## config.mk

```make
export PLATFORM = ihp-sg13g2
export DESIGN_NAME = mux8_serializer
export DESIGN_NICKNAME = d
export VERILOG_FILES = /design/src/rtl/mux8_serializer_pkg.sv /design/src/rtl/mux8_serializer_mux8.sv /design/src/rtl/mux8_serializer.sv
export SDC_FILE = /design/constraint.sdc
export NUM_CORES = 1
export LEC_CHECK = 0
export BUFFER_PORTS_ARGS = -buffer_cell sg13g2_buf_2
export CAP_MARGIN = 25
export CORE_AREA = 18 18 89 92
export DETAILED_ROUTE_END_ITERATION = 8
export DIE_AREA = 0 0 107 110
export GPL_TIMING_DRIVEN = 1
export PLACE_DENSITY = 0.56
export SLEW_MARGIN = 20
export SYNTH_ARGS = -nofsm -noshare
export SYNTH_HDL_FRONTEND = slang
export SYNTH_SLANG_ARGS = --single-unit
```

## constraint.sdc

```tcl
create_clock -name clk -period 1.85 [get_ports clk]
set_input_delay 0.185 -clock clk [delete_from_list [all_inputs] [get_ports clk]]
set_output_delay 0.185 -clock clk [all_outputs]
set_load 0.1 [all_outputs]
```

## src/rtl/mux8_serializer_pkg.sv

```systemverilog
// Shared definitions for the byte-to-bit serializer: state encoding,
// frame geometry and the select-ordering helper.
package mux8_serializer_pkg;

    localparam int FRAME_BITS = 8;
    localparam int SEL_W      = 3;

    localparam logic [SEL_W-1:0] CNT_FIRST = 3'd0;
    localparam logic [SEL_W-1:0] CNT_LAST  = 3'd7;

    typedef enum logic [1:0] {
        ST_IDLE  = 2'd0,
        ST_SHIFT = 2'd1,
        ST_GAP   = 2'd2
    } state_e;

    // Map the in-frame bit counter onto the mux select for the chosen bit order.
    function automatic logic [SEL_W-1:0] sel_of(input logic [SEL_W-1:0] cnt,
                                                 input logic             msb_first);
        logic [SEL_W-1:0] sel;
        if (msb_first) begin
            sel = CNT_LAST - cnt;
        end else begin
            sel = cnt;
        end
        return sel;
    endfunction

endpackage

```

## src/rtl/mux8_serializer_mux8.sv

```systemverilog
// The 8:1 data mux: picks one bit of the held word according to the select.
module mux8_serializer_mux8
    import mux8_serializer_pkg::*;
(
    input  logic [FRAME_BITS-1:0] I,
    input  logic [SEL_W-1:0]      S,
    output logic                  O
);

    // Pure combinational bit selection.
    always_comb begin
        O = 1'b0;
        case (S)
            3'd0:    O = I[0];
            3'd1:    O = I[1];
            3'd2:    O = I[2];
            3'd3:    O = I[3];
            3'd4:    O = I[4];
            3'd5:    O = I[5];
            3'd6:    O = I[6];
            3'd7:    O = I[7];
            default: O = 1'b0;
        endcase
    end

endmodule

```

## src/rtl/mux8_serializer.sv

```systemverilog
// Byte-to-bit serializer: accepts a word over valid/ready, holds it on the
// mux inputs and walks the select through all eight positions, one bit per
// consumer transfer, with optional idle gap between frames.
module mux8_serializer
    import mux8_serializer_pkg::*;
#(
    parameter bit          MSB_FIRST = 1'b0,
    parameter int unsigned GAP       = 0
)
(
    input  logic                  clk,
    input  logic                  rst,
    input  logic [FRAME_BITS-1:0] din,
    input  logic                  din_valid,
    output logic                  din_ready,
    output logic [SEL_W-1:0]      S,
    output logic                  sout,
    output logic                  sout_valid,
    input  logic                  sout_ready,
    output logic                  first,
    output logic                  last,
    output logic                  busy
);

    // A zero gap means the terminal transfer may chain straight into the next word.
    localparam bit         HAS_GAP    = (GAP != 0);
    localparam logic [3:0] GAP_RELOAD = HAS_GAP ? 4'(GAP - 1) : 4'd0;

    state_e                state_r;
    state_e                state_s;
    logic [FRAME_BITS-1:0] hold_r;
    logic [FRAME_BITS-1:0] hold_s;
    logic [SEL_W-1:0]      cnt_r;
    logic [SEL_W-1:0]      cnt_s;
    logic [3:0]            gap_cnt_r;
    logic [3:0]            gap_cnt_s;
    logic [SEL_W-1:0]      sel_s;
    logic                  ready_raw_s;
    logic                  xfer_s;

    // Handshake and frame-marker outputs decoded from the registered state.
    always_comb begin
        sel_s       = 3'd0;
        sout_valid  = 1'b0;
        first       = 1'b0;
        last        = 1'b0;
        busy        = 1'b0;
        ready_raw_s = 1'b0;
        case (state_r)
            ST_IDLE: begin
                ready_raw_s = 1'b1;
            end
            ST_SHIFT: begin
                sout_valid  = 1'b1;
                busy        = 1'b1;
                sel_s       = sel_of(cnt_r, MSB_FIRST);
                first       = (cnt_r == CNT_FIRST);
                last        = (cnt_r == CNT_LAST);
                ready_raw_s = (!HAS_GAP) && (cnt_r == CNT_LAST) && sout_ready;
            end
            ST_GAP: begin
                busy = 1'b1;
            end
            default: begin
                sel_s = 3'd0;
            end
        endcase
        if (rst) begin
            din_ready = 1'b0;
        end else begin
            din_ready = ready_raw_s;
        end
    end

    assign S      = sel_s;
    assign xfer_s = sout_valid & sout_ready;

    mux8_serializer_mux8 u_mux (
        .I (hold_r),
        .S (sel_s),
        .O (sout)
    );

    // Next-state, counter and word-capture decisions.
    always_comb begin
        state_s   = state_r;
        hold_s    = hold_r;
        cnt_s     = cnt_r;
        gap_cnt_s = gap_cnt_r;
        case (state_r)
            ST_IDLE: begin
                if (din_valid) begin
                    hold_s  = din;
                    cnt_s   = CNT_FIRST;
                    state_s = ST_SHIFT;
                end else begin
                    state_s = ST_IDLE;
                end
            end
            ST_SHIFT: begin
                if (!xfer_s) begin
                    state_s = ST_SHIFT;
                end else if (cnt_r != CNT_LAST) begin
                    cnt_s = cnt_r + 3'd1;
                end else if (HAS_GAP) begin
                    cnt_s     = CNT_FIRST;
                    gap_cnt_s = GAP_RELOAD;
                    state_s   = ST_GAP;
                end else if (din_valid) begin
                    hold_s = din;
                    cnt_s  = CNT_FIRST;
                end else begin
                    cnt_s   = CNT_FIRST;
                    state_s = ST_IDLE;
                end
            end
            ST_GAP: begin
                if (gap_cnt_r == 4'd0) begin
                    state_s = ST_IDLE;
                end else begin
                    gap_cnt_s = gap_cnt_r - 4'd1;
                end
            end
            default: begin
                state_s = ST_IDLE;
            end
        endcase
    end

    // State and datapath registers with synchronous reset.
    always_ff @(posedge clk) begin
        if (rst) begin
            state_r   <= ST_IDLE;
            hold_r    <= 8'd0;
            cnt_r     <= 3'd0;
            gap_cnt_r <= 4'd0;
        end else begin
            state_r   <= state_s;
            hold_r    <= hold_s;
            cnt_r     <= cnt_s;
            gap_cnt_r <= gap_cnt_s;
        end
    end

endmodule
```

# Yosys cells after proc, flatten, opt, wreduce, memory -nomap -nowiden
# Index checks and enable logic that the tools add are counted.
word_totals:
  wordCells: 58
  reg_bits: 17
  inputBits: 12
  out_inout_bits: 9
op_classes:
  reduce_logical: 11
  add_sub_neg: 2
  n_mux: 22
  bitwise: 2
  n_eq_ne: 17
op_table:
  columns: ["op", "n"]
  rows:
  - ["two-way mux 8 bit", 3]
  - ["case mux 8 bit (2 select lines)", 1]
  - ["equality test 3 bit (second input constant)", 5]
  - ["two-way mux 3 bit", 4]
  - ["!= test 3 bit (second input constant)", 3]
  - ["AND reduction 3 bit", 3]
  - ["two-way mux 2 bit", 4]
  - ["!= test 2 bit (second input constant)", 4]
  - ["case mux 1 bit (8 select lines)", 1]
  - ["equality test 3 x 2 -> 1 bit (second input constant)", 2]
  - ["logical NOT 3 bit", 2]
  - ["two-way mux 1 bit", 6]
  - ["case mux 2 bit (3 select lines)", 1]
  - ["case mux 3 bit (2 select lines)", 1]
  - ["logical NOT 4 bit", 1]
  - ["subtractor 4 x 1 -> 4 bit (second input constant)", 1]
  - ["adder 3 x 1 -> 3 bit (second input constant)", 1]
  - ["equality test 3 x 1 -> 1 bit (second input constant)", 1]
  - ["equality test 2 x 1 -> 1 bit (second input constant)", 1]
  - ["equality test 2 bit (second input constant)", 1]
  - ["logical NOT 2 bit", 1]
  - ["case mux 1 bit (2 select lines)", 1]
  - ["AND reduction 2 bit", 1]
  - ["nonzero test 2 bit", 1]
  - ["4 further kinds", 4]

# Longest topological paths before layout
# Gate-level depths: netlist of the first run.
depth:
  depth_word: 5
  depth_mapped: 5
  depth_no_buf: 4

# Modules after synthesis
# From an unflattened synthesis of the first run, not the netlist that was laid out.
hier_totals:
  hier_cells: 102
  area_unflattened_um2: 1622.1
by_module_without_submodules:
  columns: ["module", "area_each_um2", "seq_area_each_um2", "instances", "cells_per_inst"]
  rows:
  - ["mux8_serializer", 1527.7, 587.9, 1, 99]
  - ["mux8_serializer_mux8", 94.3, 0.0, 1, 3]

# Worst setup path after synthesis of the first run
# OpenSTA, ideal clock, no wires.
synth_timing:
  path_kind: "register -> output"
  startpoint: "reg state_r[0]"
  endpoint: "out first"
  t_arrival_ps: 1965
  t_required_ps: 1665
  path_stages_with_launch: 3
  setup_slack_ps: -300
  n_path_buf: 0
  path_cell_list: "dfrbpq_1 -> inv_1 -> nor4_1"
synth_between:
  elab_chain_len: 2
synth_lines:
  columns: ["element", "line_no", "text"]
  rows:
  - ["from (decl)", "mux8_serializer.sv:29", "state_e state_r;"]
  - ["from (signal assigned)", "mux8_serializer.sv:138", "state_r <= state_s;"]
  - ["equality test 2 x 1 -> 1 bit", "mux8_serializer.sv:49", "case (state_r)"]
  - ["two-way mux 1 bit", "mux8_serializer.sv:49", null]
  - ["to (decl)", "mux8_serializer.sv:20", "output logic first,"]
# No other way between the ends.

# Worst setup path after layout of the first run
layout_timing:
  startpoint: "reg cnt_r[0]"
  endpoint: "out sout"
layout_between:
  elab_chain_len: 3
  elab_cells_between_ends: 10
  cone_classes: "eq/ne (7); mux (2); reduce/logical (1)"
layout_lines:
  columns: ["element", "line_no", "text"]
  rows:
  - ["from (decl)", "mux8_serializer.sv:33", "logic [SEL_W-1:0] cnt_r;"]
  - ["from (signal assigned)", "mux8_serializer.sv:140", "cnt_r <= cnt_s;"]
  - ["two-way mux 3 bit (*)", "mux8_serializer.sv:49", null]
  - ["equality test 3 bit (tied with other cells)", "mux8_serializer_mux8.sv:13", "case (S)"]
  - ["case mux 1 bit (8 select lines) (*)", "mux8_serializer_mux8.sv:13", null]
  - ["to (decl)", "mux8_serializer.sv:17", "output logic sout,"]
# Every way passes the cells marked *; elsewhere a longest branch is shown, timed or not.

==> flow_metrics.py, run 1 <==
metrics = {
    "clocking": {
        "cts_setup_buffers": 0,
        "cts_buffers": 3,
        "clkTransAtPathRegs_ns": 0.04,
        "clkSinkCount": 12,
        "cts_hold_buf": 0,
        "cts_tree": "built",
        "cts_resized": 0,
        "cts.htree.levels": 1,
        "worstSkewPairLatency_ns": 0.17,
        "clk_path_buf_depth": 2,
        "root_buffer": "buf_4",
    },
    "cells_and_area": {
        "n_antenna_cell": 0,
        "fin_cells": 114,
        "fill_cells": 362,
        "final_layout_size_suffix_gt1_share_pct": 36.8,
        "nNetsFinal": 128,
        "area_growth_pct": 22.9,
    },
    "critical_path": {
        "endpoint_kind": "output pin",
        "arrival_ns": 1.24,
        "r2r_cells": 4,
        "r2r_slack_ns": 0.72,
        "rr_startpoint": "cnt_r[1]",
        "critPathLaunchType": "flop",
        "crit_type": "flop to output pin",
        "required_ns": 1.66,
        "r2r_end": "hold_r[6]",
        "path_max_fanout": 7,
    },
    "timing": {
        "setup_viol_count_final": 0,
        "fin_tns_setup_ns": 0,
        "max_slew_margin_pct": 89.9,
        "period_share_pct": 76.9,
        "hold_viol": 0,
        "maxSlewViolCount": 0,
        "max_freq_ghz": 0.703,
        "rsz0062_at_grt": "false",
        "fin_skew_ns": 0.000665,
        "worst_pin_slew_ns": 0.253,
        "drv_fanout": 0,
        "fin_crit_ns": 1.42,
    },
    "global_route": {
        "grt_max_degree": 9,
        "antenna_found_initial": 0,
        "grt-ovfl-total": 0,
        "grt_pass1_vias": 654,
        "grt_pass1_wl_um": 3900,
        "track_usage_pct": 3.08,
    },
    "placed_design": {
        "port_buffers": 20,
        "placed_cells": 111,
        "hpwl_um": 1940,
        "globalplace.congestion": 0.504,
    },
    "power": {
        "power-per-cell-area_mw_per_mm2": 356,
        "p_leak_nw": 218,
        "ir_drop_mv": 2.77,
    },
    "synthesis": {
        "synth_seq_area_share_pct": 45.3,
        "ys_warn_count": 1,
        "ys_ff_latch": 12,
        "syn_avg_cell_area_um2": 15.8,
        "synthesis.area_mm2": 0.00130,
        "ys_types": 23,
        "synthCells": 82,
    },
    "drt": {
        "dr.pass1.iters": 4,
        "drt_wl_total_um": 2420,
        "first_iter_violations": 38,
        "vias": 600,
        "via_per_inst": 5.26,
        "antenna_left": 0,
        "remaining_drc_errors": 0,
        "routedWlPerCell_um": 21.2,
    },
    "hold_path": {
        "min-delay-path-class": "input port to flop",
        "min_from": "din[7]",
        "min_path_cells": 3,
        "hold_end": "hold_r[7]",
    },
    "floorplanning": {
        "boundaryPins": 21,
        "fp-row-count": 19,
        "core_mm2": 0.00507,
        "dieHeight_um": 110,
        "tap_cells": 0,
        "fp.dieW_um": 107,
        "start_util_pct": 25.6,
        "die-area_mm2": 0.0118,
    },
    "job": {
        "cap_violations": 0,
    },
    "status": {
        "status": "complete, no violations",
    },
}
metrics by stage:
step	util (%)	setup slack [ns]	cell area [µm²]	hold slack (ns)	total power (W)
floorplan	-	0.0904	1390	0.235	0.000438
global placement	30.6	0.656	1550	0.291	0.000459
detailed placement	30.6	0.614	1550	0.291	0.000460
CTS	31.5	0.412	1590	0.178	0.000573
global route	31.5	0.330	1590	0.182	0.000591
finish	31.5	0.427	1590	0.183	0.000568
flip-flops by register name, indices dropped and copies added (netlist names):
name     count
hold_r       8
cnt_r        3
state_r      1
per-layer routing:
metal | vias up | global-route usage [%] | wire length [µm]
Metal5 | - | 0 | 0
Metal3 | 6 | 4.78 | 1070
Metal2 | 257 | 7.81 | 1320
Metal4 | 0 | 0 | 19
Metal1 | 337 | - | -
layout by cell type (no fill, tap or decap), drive strengths merged, types with 2 or more instances in the layout:
master / instances
nand4: 2
inv: 3
dfrbpq: 12
tiehi: 12
xnor2: 2
nand3: 3
buf: 27
and2: 2
nor2: 5
a21oi: 15
nor3: 2
nand2: 21
Yosys cell counts, drive strengths merged:
master | count | area, µm²
a21o | 1 | 12.7
a21oi | 15 | 185
a22oi | 1 | 10.8
and2 | 2 | 18.1
and3 | 1 | 12.7
buf | 6 | 50.8
dfrbpq | 12 | 588
inv | 3 | 16.3
mux4 | 1 | 38.1
nand2 | 21 | 181
nand2b | 1 | 9.07
nand3 | 3 | 27.2
nand4 | 2 | 21.8
nor2 | 5 | 36.3
nor3 | 2 | 18.1
nor4 | 1 | 10.9
o21ai | 1 | 9.07
tiehi | 1 | 7.26
xnor2 | 2 | 29.0
xor2 | 1 | 14.5
cell type report:
| cell class | instances | area (µm²) | area share, % |
|---|---|---|---|
| tie cells | 12 | 87.1 | 5.46 |
| flip-flops and latches | 12 | 588 | 36.9 |
| repair buffers | 24 | 210 | 13.2 |
| inverters | 3 | 16.3 | 1.02 |
| multi-input cells | 60 | 650 | 40.7 |
| clock buffers | 3 | 43.5 | 2.73 |
critical path: stages (launching register included):
cell,delay [ns]
dfrbpq_1,0.25
buf_1,0.19
mux4_1,0.26
nor3_1,0.10
nor2_1,0.07
buf_2,0.20
worst max path at each step:
stage / to / slack [ns] / cells after the start / start
2_1_floorplan: last / 0.09 / 3 / state_r[0]
3_3_place_gp: sout / 0.66 / 5 / cnt_r[0]
3_5_place_dp: sout / 0.61 / 5 / cnt_r[0]
4_1_cts: sout / 0.41 / 5 / cnt_r[0]
5_1_grt: sout / 0.33 / 5 / cnt_r[0]
6_report: sout / 0.43 / 5 / cnt_r[0]
report_power, final:
part | total, W | internal, W | switching, W
Combinational | 0.0000830 | 0.0000248 | 0.0000582
Sequential | 0.000371 | 0.000364 | 0.00000685
Clock | 0.000114 | 0.0000597 | 0.0000539
kinds of logic (layout without fill, tap and decap cells):
family | after synthesis | in the layout | share of synthesized area, %
multiplexers | 1 | 1 | 2.94
flip-flops | 12 | 12 | 45.3
XOR/XNOR | 3 | 3 | 3.36
AO/OA/AOI/OAI | 18 | 18 | 16.8
AND/OR/NAND/NOR | 38 | 38 | 25.9
buffers and inverters | 9 | 30 | 5.17
other | 1 | 12 | 0.559
Power figures use the tool's default switching activity.
==> inputs of run 2 (changes only) <==
--- a/config.mk
+++ b/config.mk
@@ -11,7 +11,7 @@
 export DETAILED_ROUTE_END_ITERATION = 8
 export DIE_AREA = 0 0 107 110
 export GPL_TIMING_DRIVEN = 1
-export PLACE_DENSITY = 0.56
+export PLACE_DENSITY = 0.57
 export SLEW_MARGIN = 20
 export SYNTH_ARGS = -nofsm -noshare
 export SYNTH_HDL_FRONTEND = slang
==> constraint.sdc (replaced) <==
create_clock -name clk -period 1.1 [get_ports clk]
set_input_delay 0.11 -clock clk [delete_from_list [all_inputs] [get_ports clk]]
set_output_delay 0.11 -clock clk [all_outputs]
set_load 0.1 [all_outputs]
==> run 2 against run 1 <==
  * Sequential cell count unchanged
  * Clock skew up 0.0016 ns
  * Highest routed layer unchanged
  * Clock-buffer cell count up 1
  * Setup slack worse by 0.39 ns
  * Non-clock buffer count grew 10
  * Global-route usage rose by 0.36 points
  * Critical path type unchanged
  * Critical path depth decreased by 1
==> flow_metrics.py, run 2 (same netlist as run 1, synthesis figures left out) <==
metrics = {
    "status": {
        "status": "complete, no violations",
    },
    "floorplanning": {
        "tap_cells": 0,
        "boundaryPins": 21,
        "dieHeight_um": 110,
        "core_mm2": 0.00507,
        "fp-row-count": 19,
        "start_util_pct": 25.6,
        "die-area_mm2": 0.0118,
        "fp.dieW_um": 107,
    },
    "clocking": {
        "cts.htree.levels": 1,
        "clkSinkCount": 12,
        "cts_tree": "built",
        "cts_hold_buf": 0,
        "clk_path_buf_depth": 2,
        "cts_buffers": 3,
        "worstSkewPairLatency_ns": 0.17,
        "clkTransAtPathRegs_ns": 0.05,
        "root_buffer": "buf_4",
    },
    "critical_path": {
        "required_ns": 0.99,
        "slowest_stage": "mux4_1",
        "critPathMaxStageDelay_ns": 0.24,
        "cp_cell_sequence": "mux4_1 -> nor3_1 -> nor2_2 -> buf_16",
        "critPathTopFamily": "multiplexers",
        "arrival_ns": 0.95,
        "critPathLaunchType": "flop",
        "endpoint_kind": "output pin",
        "crit_type": "flop to output pin",
        "path_buf_inv": 1,
        "path_max_fanout": 7,
    },
    "timing": {
        "drv_fanout": 0,
        "hold_viol": 0,
        "fin_crit_ns": 1.06,
        "worst_pin_slew_ns": 0.237,
        "maxSlewViolCount": 0,
        "fin_skew_ns": 0.00230,
        "max_freq_ghz": 0.939,
        "setup_viol_count_final": 0,
        "period_share_pct": 96.8,
        "rsz0062_at_grt": "true",
        "max_slew_margin_pct": 90.5,
    },
    "drt": {
        "via_per_inst": 5.17,
        "drt_wl_total_um": 2670,
        "first_iter_violations": 24,
        "remaining_drc_errors": 0,
        "vias": 646,
        "dr.pass1.iters": 4,
        "antenna_left": 0,
        "routedWlPerCell_um": 21.4,
    },
    "cells_and_area": {
        "n_antenna_cell": 0,
        "reg_top3": "hold_r: 8 flops, cnt_r: 3 flops, state_r: 1 flops",
        "final_layout_size_suffix_gt1_share_pct": 42.4,
        "final_cell_mix": "buf_2 (17), nand2_1 (13), buf_1 (13), tiehi (12), a21oi_2 (11)",
        "area_growth_pct": 43.8,
        "nNetsFinal": 138,
        "largest_reg_flops": 8,
        "fin_area_mm2": 0.00187,
        "top_register": "hold_r",
        "final_common_cell": "buf_2",
        "fill_cells": 346,
        "fin_cells": 125,
    },
    "power": {
        "sw_frac_of_total_pct": 21.1,
        "power-per-cell-area_mw_per_mm2": 542,
        "power_frac_seq_pct": 62.0,
        "p_leak_nw": 208,
        "p_sw_w": 0.000213,
        "comb_power_share_pct": 17.7,
        "intPower_w": 0.000797,
        "ir_drop_mv": 1.93,
        "clock_power_share_pct": 20.3,
    },
    "global_route": {
        "antenna_found_initial": 0,
        "grt_pass1_vias": 673,
        "grt_max_degree": 9,
        "grt-ovfl-total": 0,
        "track_usage_pct": 3.44,
        "grt_pass1_wl_um": 4330,
    },
    "hold_path": {
        "min-delay-path-class": "input port to flop",
    },
    "placed_design": {
        "placed_cells": 116,
        "place_area_mm2": 0.00175,
        "port_buffers": 20,
        "globalplace.congestion": 0.482,
        "hpwl_um": 2160,
    },
    "job": {
        "cap_violations": 0,
    },
}
[run 2: cell count changes in the layout (fill, tap and decap cells not counted), moves of 3 or more]
cell	before	now
buf_1	4	13
buf_16	0	4
dfrbpq_1	12	8
dfrbpq_2	0	4
buf_2	20	17
[run 2: final timing paths]
kind | startpoint | slack [ns] | end | cells after the start
setup / recovery | cnt_r[0] | 0.04 | sout | 4
hold / removal | din[4] | 0.11 | hold_r[4] | 3
setup reg to reg | cnt_r[1] | 0.06 | hold_r[5] | 6
hold reg to reg | hold_r[2] | 0.30 | hold_r[2] | 2
[run 2: power groups by stage]
stage               clock network [W]  logic [W]  registers (W)
CTS                          0.000212   0.000176       0.000627
floorplan                           0   0.000103       0.000637
detailed placement                  0   0.000176       0.000634
global placement                    0   0.000175       0.000633
finish                       0.000205   0.000179       0.000627
global route                 0.000228   0.000191       0.000628
[run 2: layout make-up]
class	instances	area [µm²]	share of cell area, %
Clock buffer	4	50.8	2.72
Multi-Input combinational cell	60	664	35.6
Inverter	3	21.8	1.17
Sequential cell	12	595	31.9
Tie cell	12	87.1	4.67
Timing Repair Buffer	34	446	23.9
[run 2: timing repair]
action / CTS / global route
pin swaps: 1 / 3
setup endpoints to repair: 2 / 1
resized for setup: 3 / 4
setup buffers: 1 / 4
[run 2: metal layers]
layer   wire [µm]  global-route usage [%]
Metal4         65                       0
Metal2       1390                    8.53
Metal3       1220                    5.49
Metal5          0                       0
[run 2: worst register-to-register path, stage delays in order (launching register included)]
cell      delay, ns
dfrbpq_2       0.22
buf_1          0.08
nand4_1        0.12
buf_1          0.12
a21o_1         0.24
nand2_2        0.08
a21oi_2        0.06
[run 2: stage by stage]
stage                     setup WS [ns]  TNS [ns]  total power, W  utilization [%]  hold WS, ns
after floorplan                  -0.173    -0.302        0.000740                -        0.160
after global placement            0.104         0        0.000808             34.5        0.287
after detailed placement         0.0355         0        0.000810             34.5        0.289
after CTS                      0.000462         0         0.00102             35.8        0.103
after global routing            -0.0325    -0.135         0.00105             36.8        0.105
final                            0.0350         0         0.00101             36.8        0.107
==> inputs of run 3 (changes only) <==
--- a/config.mk
+++ b/config.mk
@@ -12,6 +12,7 @@
 export DIE_AREA = 0 0 107 110
 export GPL_TIMING_DRIVEN = 1
 export PLACE_DENSITY = 0.57
+export REMOVE_ABC_BUFFERS = 1
 export SLEW_MARGIN = 20
 export SYNTH_ARGS = -nofsm -noshare
 export SYNTH_HDL_FRONTEND = slang
==> run 3 against run 2 <==
  * Non-clock buffer count shrank 2
  * Design area decreased by 1.1%
  * Sequential share of layout area up 0.25 points
  * Combinational power about the same
  * Critical endpoint is now first
  * Global-route usage hardly changed
  * Largest power group unchanged
  * Via count down 0.15%
==> flow_metrics.py, run 3 (same netlist as run 1, synthesis figures left out) <==
metrics = {
    "timing": {
        "fin_crit_ns": 1.06,
        "hold_viol": 0,
        "fin_skew_ns": 0.00352,
        "setup_viol_count_final": 0,
        "drv_fanout": 0,
        "max_freq_ghz": 0.944,
        "max_slew_margin_pct": 90.6,
        "rsz0062_at_grt": "true",
        "worst_pin_slew_ns": 0.236,
        "maxSlewViolCount": 0,
        "period_share_pct": 96.3,
    },
    "cells_and_area": {
        "fin_area_mm2": 0.00185,
        "top_register": "hold_r",
        "final_layout_size_suffix_gt1_share_pct": 41.8,
        "largest_reg_flops": 8,
        "reg_top3": "hold_r: 8 flops, cnt_r: 3 flops, state_r: 1 flops",
        "fill_cells": 341,
        "nNetsFinal": 136,
        "final_common_cell": "buf_2",
        "area_growth_pct": 42.2,
        "n_antenna_cell": 0,
        "final_cell_mix": "buf_2 (17), nand2_1 (13), tiehi (12), a21oi_2 (10), dfrbpq_1 (9)",
    },
    "global_route": {
        "grt_max_degree": 9,
        "antenna_found_initial": 0,
        "grt-ovfl-total": 0,
        "grt_pass1_vias": 721,
        "track_usage_pct": 3.48,
        "grt_pass1_wl_um": 4440,
    },
    "floorplanning": {
        "fp-row-count": 19,
        "boundaryPins": 21,
        "fp.dieW_um": 107,
        "start_util_pct": 25.6,
        "die-area_mm2": 0.0118,
        "dieHeight_um": 110,
        "tap_cells": 0,
        "core_mm2": 0.00507,
    },
    "drt": {
        "top_layer_used": "Metal4",
        "first_iter_violations": 64,
        "remaining_drc_errors": 0,
        "metal3_length_um": 1280,
        "via_per_inst": 5.29,
        "route.metal4.wl_um": 34,
        "antenna_left": 0,
        "wl_metal2_um": 1330,
        "drt_wl_total_um": 2650,
        "vias": 645,
        "routedWlPerCell_um": 21.7,
        "dr.pass1.iters": 4,
    },
    "critical_path": {
        "cp-endpoint": "first",
        "arrival_ns": 0.95,
        "startpoint": "cnt_r[0]",
        "path_max_fanout": 5,
        "critPathLaunchType": "flop",
        "crit_type": "flop to output pin",
        "r2r_slack_ns": 0.12,
        "r2r_end": "hold_r[1]",
        "endpoint_kind": "output pin",
        "required_ns": 0.99,
        "r2r_cells": 5,
        "rr_startpoint": "cnt_r[1]",
    },
    "power": {
        "power_w": 0.000997,
        "p_leak_nw": 211,
        "power-per-cell-area_mw_per_mm2": 540,
        "ir_drop_mv": 7.25,
    },
    "hold_path": {
        "min-delay-path-class": "input port to flop",
        "min_from": "din[4]",
    },
    "job": {
        "cap_violations": 0,
    },
    "clocking": {
        "cts.htree.levels": 1,
        "clkTransAtPathRegs_ns": 0.05,
        "worstSkewPairLatency_ns": 0.17,
        "clkSinkCount": 12,
        "cts_buffers": 3,
        "cts_tree": "built",
        "clk_path_buf_depth": 2,
        "root_buffer": "buf_4",
    },
    "placed_design": {
        "port_buffers": 20,
        "globalplace.congestion": 0.501,
        "hpwl_um": 2160,
        "place_area_mm2": 0.00175,
    },
    "status": {
        "status": "complete, no violations",
    },
}
## run 3: cell types whose count changed in the layout (fill, tap and decap cells not counted), sizes merged
cell / change
buf: -3
## run 3: area by class of cell
type / instances / area [µm²] / area share (%)
clock buffer: 3 / 43.5 / 2.36
timing repair buffer: 32 / 454 / 24.6
inverter: 3 / 16.3 / 0.885
tie: 12 / 87.1 / 4.72
multi-input combinational: 60 / 651 / 35.3
sequential: 12 / 593 / 32.2
## run 3: power by group
part           switching (W)  internal [W]
sequential        0.00000997      0.000614
clock              0.0000922      0.000100
combinational       0.000108     0.0000725
total               0.000210      0.000787
## run 3: metrics by stage
step	hold WS, ns	setup slack [ns]	util [%]	TNS [ns]	instances
2_1_floorplan	0.160	-1.43	-	-9.78	87
3_3_place_gp	0.288	0.113	34.5	0	118
3_5_place_dp	0.290	0.0883	34.5	0	118
4_1_cts	0.103	0.00345	35.8	0	122
5_1_grt	0.103	-0.0363	36.4	-0.0596	122
6_report	0.107	0.0409	36.4	0	122
## run 3: how the worst min path moves through the flow
stage | slack [ns] | end | cells after the start
floorplan | 0.16 | hold_r[0] | 1
global placement | 0.29 | hold_r[1] | 3
detailed placement | 0.29 | state_r[0] | 3
CTS | 0.10 | hold_r[4] | 3
global route | 0.10 | state_r[0] | 3
finish | 0.11 | hold_r[4] | 3
## run 3: layer usage
metal / vias up / global-route usage, %
Metal1: 352 / -
Metal2: 281 / 8.37
Metal3: 12 / 5.77
Metal4: 0 / 0
Metal5: - / 0
## run 3: worst max-delay path, cell delays in order (launching register included)
cell      delay [ns]
dfrbpq_2        0.22
buf_1           0.12
nor4_1          0.20
buf_2           0.15
buf_16          0.09
## run 3: repair_timing
action                                  4_1_cts  5_1_grt
pin swaps                                     2        1
endpoints found under the setup margin        3        6
hold endpoints to repair                      0        0
setup buffers                                 1        0
hold buffers                                  0        0
gates resized for setup                       5        9
